## config.mk

```make
export PLATFORM = ihp-sg13g2
export DESIGN_NAME = dma_fifo_writer
export DESIGN_NICKNAME = d
export VERILOG_FILES = /design/src/rtl/dma_fifo_writer.sv
export SDC_FILE = /design/constraint.sdc
export NUM_CORES = 1
export LEC_CHECK = 0
export ABC_CLOCK_PERIOD_IN_PS = 3600
export BUFFER_PORTS_ARGS = -buffer_cell sg13g2_buf_2
export CORE_MARGIN = 20
export CORE_UTILIZATION = 62
export DETAILED_ROUTE_END_ITERATION = 10
export PLACE_DENSITY_LB_ADDON = 0.2
export SLEW_MARGIN = 20
export SYNTH_ARGS = -nofsm -noshare
export SYNTH_HDL_FRONTEND = slang
export SYNTH_SLANG_ARGS = --single-unit
```

## constraint.sdc

```tcl
create_clock -name wclk -period 3.6 [get_ports wclk]
set_input_delay 0.36 -clock wclk [delete_from_list [all_inputs] [get_ports wclk]]
set_output_delay 0.36 -clock wclk [all_outputs]
set_load 0.03 [all_outputs]
```

## src/rtl/dma_fifo_writer.sv

```systemverilog
// Streams length words from a source RAM into a FIFO; first write 2 cycles after start, one word/cycle after that.
// fifo_full stalls writes immediately and reads once the 2-entry skid buffer would overflow.
module dma_fifo_writer #(
  parameter int ADDR_W = 10,
  parameter int DATA_W = 32
) (
  input  logic              wclk,
  input  logic              wrst_n,
  input  logic              start,
  input  logic [ADDR_W-1:0] src_addr,
  input  logic [ADDR_W:0]   length,
  output logic              mem_rd_en,
  output logic [ADDR_W-1:0] mem_addr,
  input  logic [DATA_W-1:0] mem_rd_data,
  input  logic              fifo_full,
  output logic              fifo_wr_enable,
  output logic [DATA_W-1:0] fifo_wr_data,
  output logic              busy,
  output logic              done
);

  typedef enum logic [1:0] {IDLE, RUN, DONE} state_t;

  state_t            state;
  logic [ADDR_W:0]   len_q;
  logic [ADDR_W:0]   rd_cnt;
  logic [ADDR_W:0]   wr_cnt;
  logic [ADDR_W-1:0] rd_ptr;

  logic              rd_vld;
  logic [DATA_W-1:0] slot [2];
  logic              head;
  logic              tail;
  logic [1:0]        cnt;
  logic [1:0]        occ;
  logic              room;

  // Occupancy the buffer reaches after this edge; a new read lands one edge later.
  always_comb begin
    fifo_wr_enable = (cnt != 2'd0) && !fifo_full;
    fifo_wr_data   = slot[head];
    occ            = cnt + {1'b0, rd_vld} - {1'b0, fifo_wr_enable};
    room           = (occ < 2'd2);
    mem_rd_en      = (state == RUN) && (rd_cnt < len_q) && room;
    mem_addr       = rd_ptr;
  end

  always_ff @(posedge wclk or negedge wrst_n) begin
    if (!wrst_n) begin
      state  <= IDLE;
      busy   <= 1'b0;
      done   <= 1'b0;
      len_q  <= '0;
      rd_cnt <= '0;
      wr_cnt <= '0;
      rd_ptr <= '0;
    end else begin
      case (state)
        IDLE: begin
          if (start) begin
            len_q  <= length;
            rd_ptr <= src_addr;
            rd_cnt <= '0;
            wr_cnt <= '0;
            if (length != '0) begin
              state <= RUN;
              busy  <= 1'b1;
            end else begin
              state <= DONE;
              done  <= 1'b1;
            end
          end
        end
        RUN: begin
          if (mem_rd_en) begin
            rd_ptr <= rd_ptr + ADDR_W'(1);
            rd_cnt <= rd_cnt + (ADDR_W+1)'(1);
          end
          if (fifo_wr_enable) begin
            wr_cnt <= wr_cnt + (ADDR_W+1)'(1);
            if (wr_cnt == len_q - (ADDR_W+1)'(1)) begin
              state <= DONE;
              busy  <= 1'b0;
              done  <= 1'b1;
            end
          end
        end
        DONE: begin
          state <= IDLE;
          done  <= 1'b0;
        end
        default: begin
          state <= IDLE;
          busy  <= 1'b0;
          done  <= 1'b0;
        end
      endcase
    end
  end

  // RAM data is valid the cycle after mem_rd_en and is captured at the end of that cycle.
  always_ff @(posedge wclk or negedge wrst_n) begin
    if (!wrst_n) begin
      rd_vld  <= 1'b0;
      head    <= 1'b0;
      tail    <= 1'b0;
      cnt     <= 2'd0;
      slot[0] <= '0;
      slot[1] <= '0;
    end else begin
      rd_vld <= mem_rd_en;
      if (rd_vld) begin
        slot[tail] <= mem_rd_data;
        tail       <= ~tail;
      end
      if (fifo_wr_enable) begin
        head <= ~head;
      end
      cnt <= cnt + {1'b0, rd_vld} - {1'b0, fifo_wr_enable};
    end
  end

endmodule

```

==> impl.org, run 1 <==
** Run status
- Result of the run :: finished, violations left
- Violated checks :: fanout limit

** CTS
- Buffers inserted during post-CTS setup optimization :: 0
- CTS tree :: built
- Hold buffer count at CTS :: 0
- The tree is rooted in a buf_4.
- Clock-pin slew was measured on the worst setup and hold paths at 0.03 ns.
- The longest clock path from root to sink contains 3 buffers.
- Clock Sink Count :: 116
- H-tree lvl count :: 5
- Cells resized by post-CTS repair :: 0
- Total clock buffers created by CTS :: 49
- For the worst-skew pair, the clock arrives at the later sink with an insertion delay of 0.43 ns.

** GRT
- The first global-routing pass estimated 33,600 um of wire.
- Via count of the first global-routing pass :: 4,986
- Aggregate global-route resource usage :: 9.48%
- The total overflow left after global routing is 0.
- Initial antenna violation count :: 0
- Maximum number of pins on one net before global-route repair :: 17

** STA
- Setup repair after global routing left no endpoint under its margin.
- Dividing the final minimum period by the clock period gives 57.1%.
- Summed over all failing endpoints, the final setup total negative slack is 0 ns.
- The number of max-fanout violations in the final report came to 1.
- For this run, the top clock speed supported by timing is 487 MHz.
- Across the routed clock network, the largest skew measured is 0.0113 ns.
- For the pin with the worst max-slew slack, the measured transition is 0.617 ns.
- On the final layout, the worst hold slack is 0.118 ns.
- The number of hold violations in the final report was 0.
- Headroom to the max-slew limit came out at 75.4%.
- The max-slew violation total from the final report came to 0.
- Count of endpoints failing setup in the final report :: 0
- Clock period minus final worst setup slack :: 2.05 ns

** Floorplan
- Floorplan Core Area :: 0.0171 mm^2
- Count of standard-cell rows :: 34
- From bottom edge to top edge, the die measures 174 um.
- Number of well taps :: 0
- Boundary pin count :: 103
- Die width :: 174 um
- Total Die Area :: 0.0302 mm^2
- Starting density of the core :: 64.8%

** Detailed routing
- Dividing the detail-routed wire length by the instance count gives 28.7 um.
- Via count :: 4,782
- Wires add up to 21,100 um.
- For this block, the initial DRC count from the detailed router was 329.
- The detail route stage leaves a number of antenna-violating nets equal to 0.
- After detailed routing, the number of remaining DRC violations is 0.
- Number of detailed-routing iterations run before antenna repair :: 4
- Average via count per standard cell :: 6.51

** Power
- The analysis attributes to cell leakage a power of 369 nW.
- Peak supply drop :: 6040 uV
- Power density of the placed cells :: 487 mW/mm^2

** Synth
- Average cell area after synthesis :: 19.5 um^2
- The cell count after synthesis came out at 571.
- Counting flops and latches in the post-synthesis netlist gives 116.
- For this run, the leading register cell type out of synthesis is dfrbpq_1.
- Mapped Nets :: 628
- The share of the Yosys chip area taken by registers is 51.1%.
- Combined area of all synthesized cells :: 0.0111 mm^2
- Warnings, synthesis :: 1
- Post-synthesis cell type count :: 36

** Worst setup path
- Counting stages on the worst path, the most repeated cell is a21o_1.
- In this run the worst path has a maximum fanout of 7.
- Critical Path Slowest Stage Cell :: dfrbpq_1
- Max stage delay on crit path :: 0.28 ns
- Critical path startpoint category :: register
- The worst setup path is captured at an output pin.
- Worst Path Required :: 3.24 ns
- STA puts the critical path data arrival time at 1.69 ns.
- Traced cell by cell, the critical path runs through nor2b_1 -> a221oi_1 -> a21o_1 -> a21o_1 -> nand2_2 -> inv_1 -> buf_2.
- Type of the worst setup path :: reg2out

** Cells and area
- Fraction of layout cells with a size suffix above 1 :: 21.9%
- The area growth from synthesis to layout is 14.9%.
- Inserted Diodes :: 0
- Net count, final :: 781

** Placed design
- I/O Buffers :: 102
- Placer congestion estimate :: 0.558
- DPL Wire Length :: 15,700 um

** Flow run
- Max-cap check violation count :: 0

** Hold path
- Worst hold path type :: in2reg
==> layout by cell type, fill, tap and decap left out, types with 12 or more instances in the layout <==
cell      instances
nand2_1          16
nor2b_1          12
a21oi_1          33
buf_2           102
a22oi_1          16
buf_4            33
o21ai_1          46
buf_1            49
dfrbpq_1        116
nand3_1          19
nand2b_1         18
inv_1            34
buf_8            16
mux2_1          114
nor2_1           25
==> per-layer routing <==
| metal | global-route usage [%] | vias to the layer above | routed length (um) |
|---|---|---|---|
| Metal2 | 25.0 | 2200 | 11400 |
| Metal4 | 0 | 0 | 683 |
| Metal5 | 0 | - | 0 |
| Metal1 | - | 2439 | - |
| Metal3 | 14.2 | 143 | 9010 |
==> report_power, final <==
group          total (mW)  switching [mW]  internal, mW
logic                2.22            1.14          1.07
registers            2.93           0.353          2.57
clock network        1.08           0.407         0.668
==> Yosys cell counts, drive strengths merged (9+ instances only) <==
| cell type | instances | area [um^2] |
|---|---|---|
| dfrbpq | 116 | 5680 |
| nand3 | 19 | 172 |
| mux2 | 114 | 2070 |
| a21o | 11 | 140 |
| a21oi | 34 | 314 |
| a22oi | 16 | 174 |
| buf | 49 | 552 |
| nand2 | 18 | 138 |
| nor3 | 9 | 96.2 |
| nand4 | 11 | 120 |
| nor2b | 13 | 122 |
| nand2b | 18 | 163 |
| nor2 | 25 | 181 |
| o21ai | 46 | 417 |
| inv | 22 | 120 |
==> worst max-delay path: cells and delay by family (launching register included) <==
family	cells	cell delay [ns]
AO/OA/AOI/OAI	3	0.54
flip-flops	1	0.28
buffers and inverters	2	0.24
AND/OR/NAND/NOR	2	0.22
==> through the flow <==
stage          setup slack [ns]  std cells  power, mW  instance area (um^2)  util, %
2_1_floorplan              2.17        571       4.61                 11100        -
3_3_place_gp               1.99        673       5.06                 11800     69.0
3_5_place_dp               1.88        673       5.14                 11800     69.0
4_1_cts                    1.55        734       6.23                 12800     74.4
5_1_grt                    1.38        734       6.53                 12800     74.4
6_report                   1.55        734       6.22                 12800     74.4
==> state kept, by name (all words and copies together), names as in the netlist <==
register and flops:
slot 64, len_q 11, rd_cnt 11, wr_cnt 11
mem_addr 10, cnt 2, state 2, busy 1
done 1, head 1, rd_vld 1, tail 1
==> final timing paths <==
path / from / endpoint / slack [ns] / depth (start not counted)
max in group asynchronous: wrst_n / wr_cnt[1] / 2.61 / 5
min in group asynchronous: wrst_n / mem_addr[4] / 0.16 / 1
min reg2reg: mem_addr[9] / mem_addr[9] / 0.30 / 2
min: length[3] / len_q[3] / 0.12 / 3
max reg2reg: rd_cnt[1] / mem_addr[1] / 1.90 / 7
max: len_q[1] / mem_rd_en / 1.55 / 7
==> layout make-up <==
cell class	count	area (um^2)
clock buffer	49	856
clock inverter	12	65.3
fill	706	4390
inverter	22	120
timing repair buffer	151	1280
sequential	116	5680
multi-input combinational	384	4760
==> cell families after synthesis <==
family | share of synthesized area [%]
buffers and inverters | 6.04
xor gates and xnor gates | 1.44
and+or+nand+nor | 12.3
DFF | 51.1
muxes | 18.6
AOI/OAI and AO/OA | 10.4
Power figures use the tool's default switching activity.
==> run 2, diff against run 1 <==
--- a/config.mk
+++ b/config.mk
@@ -5,10 +5,10 @@
 export SDC_FILE = /design/constraint.sdc
 export NUM_CORES = 1
 export LEC_CHECK = 0
-export ABC_CLOCK_PERIOD_IN_PS = 3600
+export ABC_CLOCK_PERIOD_IN_PS = 1650
 export BUFFER_PORTS_ARGS = -buffer_cell sg13g2_buf_2
 export CORE_MARGIN = 20
-export CORE_UTILIZATION = 62
+export CORE_UTILIZATION = 52
 export DETAILED_ROUTE_END_ITERATION = 10
 export PLACE_DENSITY_LB_ADDON = 0.2
 export SLEW_MARGIN = 20
==> constraint.sdc (replaced) <==
create_clock -name wclk -period 1.65 [get_ports wclk]
set_input_delay 0.165 -clock wclk [delete_from_list [all_inputs] [get_ports wclk]]
set_output_delay 0.165 -clock wclk [all_outputs]
set_load 0.03 [all_outputs]
==> run 2 against run 1 <==
Effect of this change:
- the flow still finishes with violations (fanout limit)
- combinational power increased by 130%
- largest power group unchanged
- global-route usage decreased by 0.59 points
- sequential share of layout area shrank 4.4 points
- utilization fell by 5.0 points
- wire length is 9.1% higher
- critical endpoint unchanged
- critical path depth did not move
- die area grew 15%
- non-clock buffer count grew 56
==> impl.org, run 2 (synthesized netlist as in run 1, its figures left out) <==
** Run status
- The run finished, with violations left.
- Violated checks :: fanout limit

** Placed design
- I/O Buffers :: 102
- DPL Wire Length :: 16,700 um
- Placed cell count :: 692
- Prior to clock tree synthesis, the placed netlist has a worst setup slack of 0.240 ns.
- Placer congestion estimate :: 0.540

** STA
- After layout, the worst setup slack is 0.0624 ns.
- Total negative setup slack :: 0 ns
- Clock period minus final worst setup slack :: 1.59 ns
- The max-slew violation total from the final report is 0.
- Upper clock frequency limit :: 630 MHz
- Setup violations remaining at the end of the flow were counted as 0.
- Final hold violation count :: 0
- Clock skew :: 0.00744 ns
- The number of max-fanout violations in the final report is 1.
- Worst Max-Slew Pin Slew :: 0.515 ns
- The worst path uses 96.2% of the clock period.
- Measured against its own limit, the worst slew margin works out to 79.5%.

** Worst setup path
- Critical path startpoint category :: register
- STA puts the critical path data arrival time at 1.42 ns.
- In this run the critical register-to-register path is launched from rd_cnt[5].
- STA puts the critical path data required time at 1.48 ns.
- Type of the worst setup path :: reg2out
- Critical Path Sink Type :: output pin
- Minimum setup slack among reg-to-reg paths :: 0.13 ns
- The worst register-to-register path has a depth of 9.
- Critical register-to-register path endpoint :: mem_addr[6]
- Largest fanout on the critical path :: 4

** Detailed routing
- Metal3 WL :: 9780 um
- Aggregate routed wire length :: 23,000 um
- After detailed routing, the number of remaining DRC violations is 0.
- Average via count per standard cell :: 6.34
- Antenna Violating Nets Remaining :: 0
- The first routing iteration left 327 violations.
- Number of detailed-routing iterations run before antenna repair :: 5
- Routed Metal4 length :: 768 um
- The final route contains 5,006 vias.
- Post-detailed-route wirelength per cell :: 29.1 um
- Metal2 wire length :: 12,400 um

** Floorplan
- Total Die Area :: 0.0347 mm^2
- The total area inside the core boundary comes to 0.0204 mm^2.
- Measured along the y axis, the die boundary spans 186 um.
- Starting density of the core :: 54.4%
- The die is 186 um wide.
- 103 I/O pins were placed.
- Count of standard-cell rows :: 37
- Number of well taps :: 0

** GRT
- Global routing used 8.89% of the available tracks.
- Grt total ovfl :: 0
- Entering global routing, the biggest net connects 17 pins.
- The via count of the first global-routing pass came to 5,121.
- The first global-routing pass estimated 35,200 um of wire.
- Initial antenna violation count :: 0

** Hold path
- The path with the worst hold slack has its endpoint at slot[63].
- The worst hold path belongs to the class in2reg.
- Source of the worst hold timing path :: mem_rd_data[31]
- Hold Crit Depth :: 2

** Cells and area
- Most frequent cells in the layout :: 114 x mux2_1, 114 x dfrbpq_1, 107 x buf_2
- In the final layout, the share of cells above drive strength 1 is 22.0%.
- The net count of the finished layout is 837.
- Count of fill cells added during filler insertion :: 914
- Number of flip-flops in the largest register :: 64
- Relative to the synthesized area, the layout overhead comes to 27.5%.
- More flip-flops sit in one register than any other, and that register is slot.
- The number of antenna diodes in the final layout is 0.
- Post-route non-filler standard cell count :: 790
- Area occupied by multi-input gates :: 0.00476 mm^2
- Flip-flop and latch area :: 0.00569 mm^2

** Power
- Leakage :: 516 nW
- Flop pwr share :: 41.2%
- Switch share :: 28.8%
- Reported net switching power :: 4.46 mW
- Power density of the placed cells :: 1090 mW/mm^2
- Relative contribution of the clock network to total power :: 25.9%
- Peak supply drop :: 9820 uV
- Internal power consumption :: 11.0 mW
- The share of total power dissipated in combinational logic is 32.9%.

** CTS
- CTS tree :: built
- The H-tree was split into 5 levels.
- Clock latency on the worst-skew pair, taken at its later pin, is 0.36 ns.
- Clock Sink Count :: 116
- Root buffer cell :: buf_8
- After clock tree synthesis, the clock-pin slew on the worst setup and hold paths is 0.02 ns.
- Total clock buffers created by CTS :: 49
- Counting along the longest clock path gives a buffer depth of 3.

** Flow run
- Max-cap check violation count :: 0
run 2: cell types whose count changed in the layout (fill, tap and decap cells not counted):
cell / delta
dfrbpq_1: -2
buf_1: +15
buf_8: +19
inv_1: -1
buf_2: +5
dlygate4sd3_1: +32
inv_2: +1
a21o_1: -1
dfrbpq_2: +2
buf_4: -31
buf_16: +16
a21o_2: +1
run 2: what timing repair did:
item                                    4_1_cts  5_1_grt
endpoints found under the hold margin        47        3
setup buffers                                 3        2
gates resized for setup                       4        1
pin swaps                                     2        2
hold buffers                                 29        3
cloned                                        0        0
endpoints found under the setup margin        1        1
run 2: worst max-delay path, cell delays in order (launching register included):
cell	delay [ns]
dfrbpq_1	0.24
inv_1	0.08
a221oi_1	0.22
a21o_1	0.17
a21o_2	0.12
nand2_2	0.06
inv_2	0.07
buf_4	0.12
run 2: worst max-delay path by stage:
stage | start | endpoint | slack, ns | cells after the start
CTS | rd_cnt[2] | mem_rd_en | 0.04 | 7
global route | len_q[3] | mem_rd_en | -0.005 | 7
detailed placement | len_q[1] | state[0] | 0.24 | 6
global placement | fifo_full | mem_addr[0] | 0.28 | 8
finish | len_q[3] | mem_rd_en | 0.06 | 7
floorplan | len_q[1] | state[0] | 0.34 | 7
run 2: final cells by class:
| cell class | count | share of cell area (%) |
|---|---|---|
| clock buffers | 49 | 10.6 |
| clock inverters | 12 | 0.461 |
| inverters | 22 | 0.858 |
| multi-input cells | 384 | 33.6 |
| flip-flops and latches | 116 | 40.1 |
| repair buffers | 207 | 14.4 |
run 2: layer usage:
metal   part of all wire [%]  global-route usage, %
Metal5                  0.13                      0
Metal4                   3.3                  0.274
Metal3                    43                   13.5
Metal2                    54                   22.9
run 2: power groups by stage:
stage,logic [mW],clock network [mW],registers (mW)
final,5.11,4.01,6.38
after global routing,5.52,4.19,6.51
after CTS,5.10,4.04,6.38
after detailed placement,4.99,0,6.39
after global placement,4.90,0,6.33
after floorplan,3.93,0,6.12
run 2: per-stage QoR:
step	hold WS (ns)	power [mW]	instance area, um^2	util (%)
2_1_floorplan	0.261	10.1	11100	-
3_3_place_gp	0.272	11.2	12000	58.9
3_5_place_dp	0.274	11.4	12000	58.9
4_1_cts	0.000691	15.5	14100	69.1
5_1_grt	0.000716	16.2	14200	69.4
6_report	0.0156	15.5	14200	69.4
==> run 3, diff against run 2 <==
--- a/config.mk
+++ b/config.mk
@@ -7,8 +7,8 @@
 export LEC_CHECK = 0
 export ABC_CLOCK_PERIOD_IN_PS = 1650
 export BUFFER_PORTS_ARGS = -buffer_cell sg13g2_buf_2
-export CORE_MARGIN = 20
 export CORE_UTILIZATION = 52
+export CTS_CLUSTER_DIAMETER = 50
 export DETAILED_ROUTE_END_ITERATION = 10
 export PLACE_DENSITY_LB_ADDON = 0.2
 export SLEW_MARGIN = 20
==> run 3 against run 2 <==
Effect of this change:
- the run still ends with fanout limit unresolved
- fmax is 0.50% lower
- sequential power is 0.6% higher
- clock power hardly changed
- largest cell class unchanged
- worst setup slack worse by 0.0080 ns
- combinational power is 2% lower
- first-iteration DRC count is 5.5% higher
- design area is 0.61% lower
- non-clock buffer count is 6 lower
==> impl.org, run 3 (synthesized netlist as in run 1, its figures left out) <==
** Run status
- Result of the run :: finished, violations left
- The final reports fail on fanout limit.

** Floorplan
- The design received a total of 0 well taps at floorplan.
- The floorplan step set the die height to 181 um.
- Starting density of the core :: 53.0%
- The floorplan step defined a die boundary enclosing 0.0328 mm^2.
- Floorplan Core Area :: 0.0210 mm^2
- Die width :: 181 um
- Count of standard-cell rows :: 38
- Boundary pin count :: 103

** Worst setup path
- Data on the critical path is required at its endpoint by 1.48 ns.
- By startpoint and endpoint, the worst setup path is classified as reg2out.
- Largest fanout on the critical path :: 7
- Together, buffers and inverters on the worst path number 2.
- The worst setup path is launched from a register.
- CP delay by family, top :: compound AO/OA/AOI/OAI gates
- Minimum setup slack among reg-to-reg paths :: 0.17 ns
- Critical Path Sink Type :: output pin
- Crit path DAT :: 1.43 ns
- The signal on the critical path passes through nor2b_1 -> a221oi_1 -> a21o_1 -> a21o_2 -> nand2_2 -> inv_1 -> buf_4.
- Max stage delay on crit path :: 0.23 ns
- Critical Path Slowest Stage Cell :: dfrbpq_1

** Power
- Sequential cells burn 41.5% of the power.
- Peak supply drop :: 11,500 uV
- Relative contribution of the clock network to total power :: 26.0%
- Power density of the placed cells :: 1100 mW/mm^2
- Combinational logic burns 32.5% of the power.
- Switch share :: 28.8%
- Internal power comes to 11.0 mW.
- For this design the static power due to leakage is 551 nW.
- The analysis attributes to net switching a power of 4.46 mW.

** STA
- Minimum hold slack :: 0.0139 ns
- On the final layout, the worst clock skew is 0.00955 ns.
- For the pin with the worst max-slew slack, the measured transition is 0.363 ns.
- Final hold violation count :: 0
- Max-fanout violation count :: 1
- After layout, the minimum clock period comes to 1.60 ns.
- Final cycle utilization of the critical path :: 96.7%
- Count of endpoints failing setup in the final report :: 0
- Max-slew headroom at the worst pin :: 85.5%
- For this run, the top clock speed supported by timing is 627 MHz.
- Count of pins over their slew limit :: 0

** CTS
- Clock Pin Slew Worst Setup and Hold Paths :: 0.02 ns
- Clock Sink Count :: 116
- No sink is reached through more buffers than the 3 on the longest clock path.
- Skew-Pair Late Insertion Delay :: 0.36 ns
- The cell sitting at the root of the clock tree is a buf_8.
- TritonCTS built the clock tree.
- Buffers inserted during clock tree synthesis total 49.
- The clock tree synthesis step divided the H-tree into 5 levels.

** Detailed routing
- The detail route stage leaves a number of antenna-violating nets equal to 0.
- The routed layout has 5,003 vias.
- For this run, the detailed router's first-pass iteration total came to 4.
- Iteration-0 DRC count of the detailed router :: 345
- After detailed routing, the average wire length per cell comes to 28.4 um.
- Summed over all layers, the routed wires come to 22,300 um.
- Average via count per standard cell :: 6.38
- Remaining routing DRC violations :: 0

** GRT
- The first global-routing pass estimated 34,800 um of wire.
- Initial antenna violation count :: 0
- Entering global routing, the biggest net connects 17 pins.
- Global routing consumed, over all layers together, 9.04% of the routing resources.
- The via count of the first global-routing pass was 5,249.
- Grt total ovfl :: 0

** Cells and area
- The finished cells cover 0.0141 mm^2.
- The final layout contains 831 nets.
- Once layout is complete, the utilization of the core stands at 67.2%.
- The library cell used most frequently in the layout, excluding fill and tap cells, is mux2_1.
- Largest register by flop count :: slot
- Compared with the post-synthesis result, the final layout area differs by 26.7%.
- Fraction of layout cells with a size suffix above 1 :: 22.8%
- The library cells used most frequently in the layout, excluding fill and tap cells, are 114 x mux2_1, 110 x buf_2, 108 x dfrbpq_1.
- Inserted Diodes :: 0
- Count of fill cells added during filler insertion :: 971
- Number of flip-flops in the largest register :: 64

** Flow run
- Max-cap check violation count :: 0

** Placed design
- Detailed placement finished with a half-perimeter wire length of 16,100 um.
- Standard cell area after detailed placement :: 0.0119 mm^2
- Routability-driven placement finished with a final weighted congestion of 0.534.
- I/O Buffers :: 102

** Hold path
- Worst hold path type :: in2reg
run 3: cell types whose count changed in the layout (fill, tap and decap cells not counted):
| cell | previous run | this run |
|---|---|---|
| inv_2 | 1 | 0 |
| dfrbpq_2 | 2 | 8 |
| dfrbpq_1 | 114 | 108 |
| inv_1 | 33 | 34 |
| buf_8 | 35 | 33 |
| dlygate4sd3_1 | 32 | 30 |
| buf_4 | 2 | 1 |
| buf_2 | 107 | 110 |
| buf_1 | 64 | 60 |
run 3: worst reg2reg max path, stage by stage (launching register included):
cell and delay [ns]:
dfrbpq_1 0.25, nor2b_1 0.14, a221oi_1 0.10, a21o_1 0.14, buf_1 0.07, a221oi_1 0.26, buf_1 0.20, o21ai_1 0.11
o21ai_1 0.06
run 3: worst paths after layout:
check,start,end,cells past startpoint
setup / recovery,rd_cnt[1],mem_rd_en,7
hold / removal,length[8],len_q[8],2
setup reg to reg,rd_cnt[1],rd_cnt[2],8
hold reg to reg,tail,tail,1
max in group asynchronous,wrst_n,state[1],3
min in group asynchronous,wrst_n,mem_addr[5],1
run 3: area by class of cell:
type / instances / area (um^2) / area share [%]
multi-input combinational: 384 / 4760 / 33.8
clock buffer: 49 / 1500 / 10.7
inverter: 22 / 120 / 0.850
timing repair buffer: 201 / 1940 / 13.8
clock inverter: 12 / 65.3 / 0.464
sequential: 116 / 5700 / 40.5
run 3: stage by stage:
| stage | setup TNS, ns | std cells | power, mW | worst slack (ns) |
|---|---|---|---|---|
| floorplan | 0 | 571 | 10.1 | 0.340 |
| global placement | 0 | 682 | 11.2 | 0.257 |
| detailed placement | 0 | 682 | 11.3 | 0.199 |
| CTS | 0 | 771 | 15.4 | 0.0261 |
| global route | -0.0312 | 784 | 16.2 | -0.0312 |
| finish | 0 | 784 | 15.5 | 0.0544 |
run 3: what timing repair did:
item | in CTS | in global routing
setup buffers | 4 | 7
hold endpoints to repair | 36 | 7
gates resized for setup | 4 | 6
pin swaps | 2 | 3
hold buffers | 24 | 6
endpoints found under the setup margin | 1 | 1
run 3: layer usage:
layer / track usage, % / wire length (um) / share of wire (%) / vias up
Metal1: - / - / - / 2539
Metal2: 22.8 / 11800 / 53 / 2344
Metal3: 14.2 / 9890 / 44 / 118
Metal4: 0.0683 / 572 / 2.6 / 2
Metal5: 0 / 15 / 0.067 / -
run 3: power by group through the flow:
stage | Sequential, mW | Clock (mW) | Combinational, mW
after global placement | 6.35 | 0 | 4.82
after global routing | 6.55 | 4.21 | 5.43
final | 6.42 | 4.03 | 5.03
after floorplan | 6.12 | 0 | 3.93
after detailed placement | 6.41 | 0 | 4.87
after CTS | 6.40 | 4.05 | 4.98
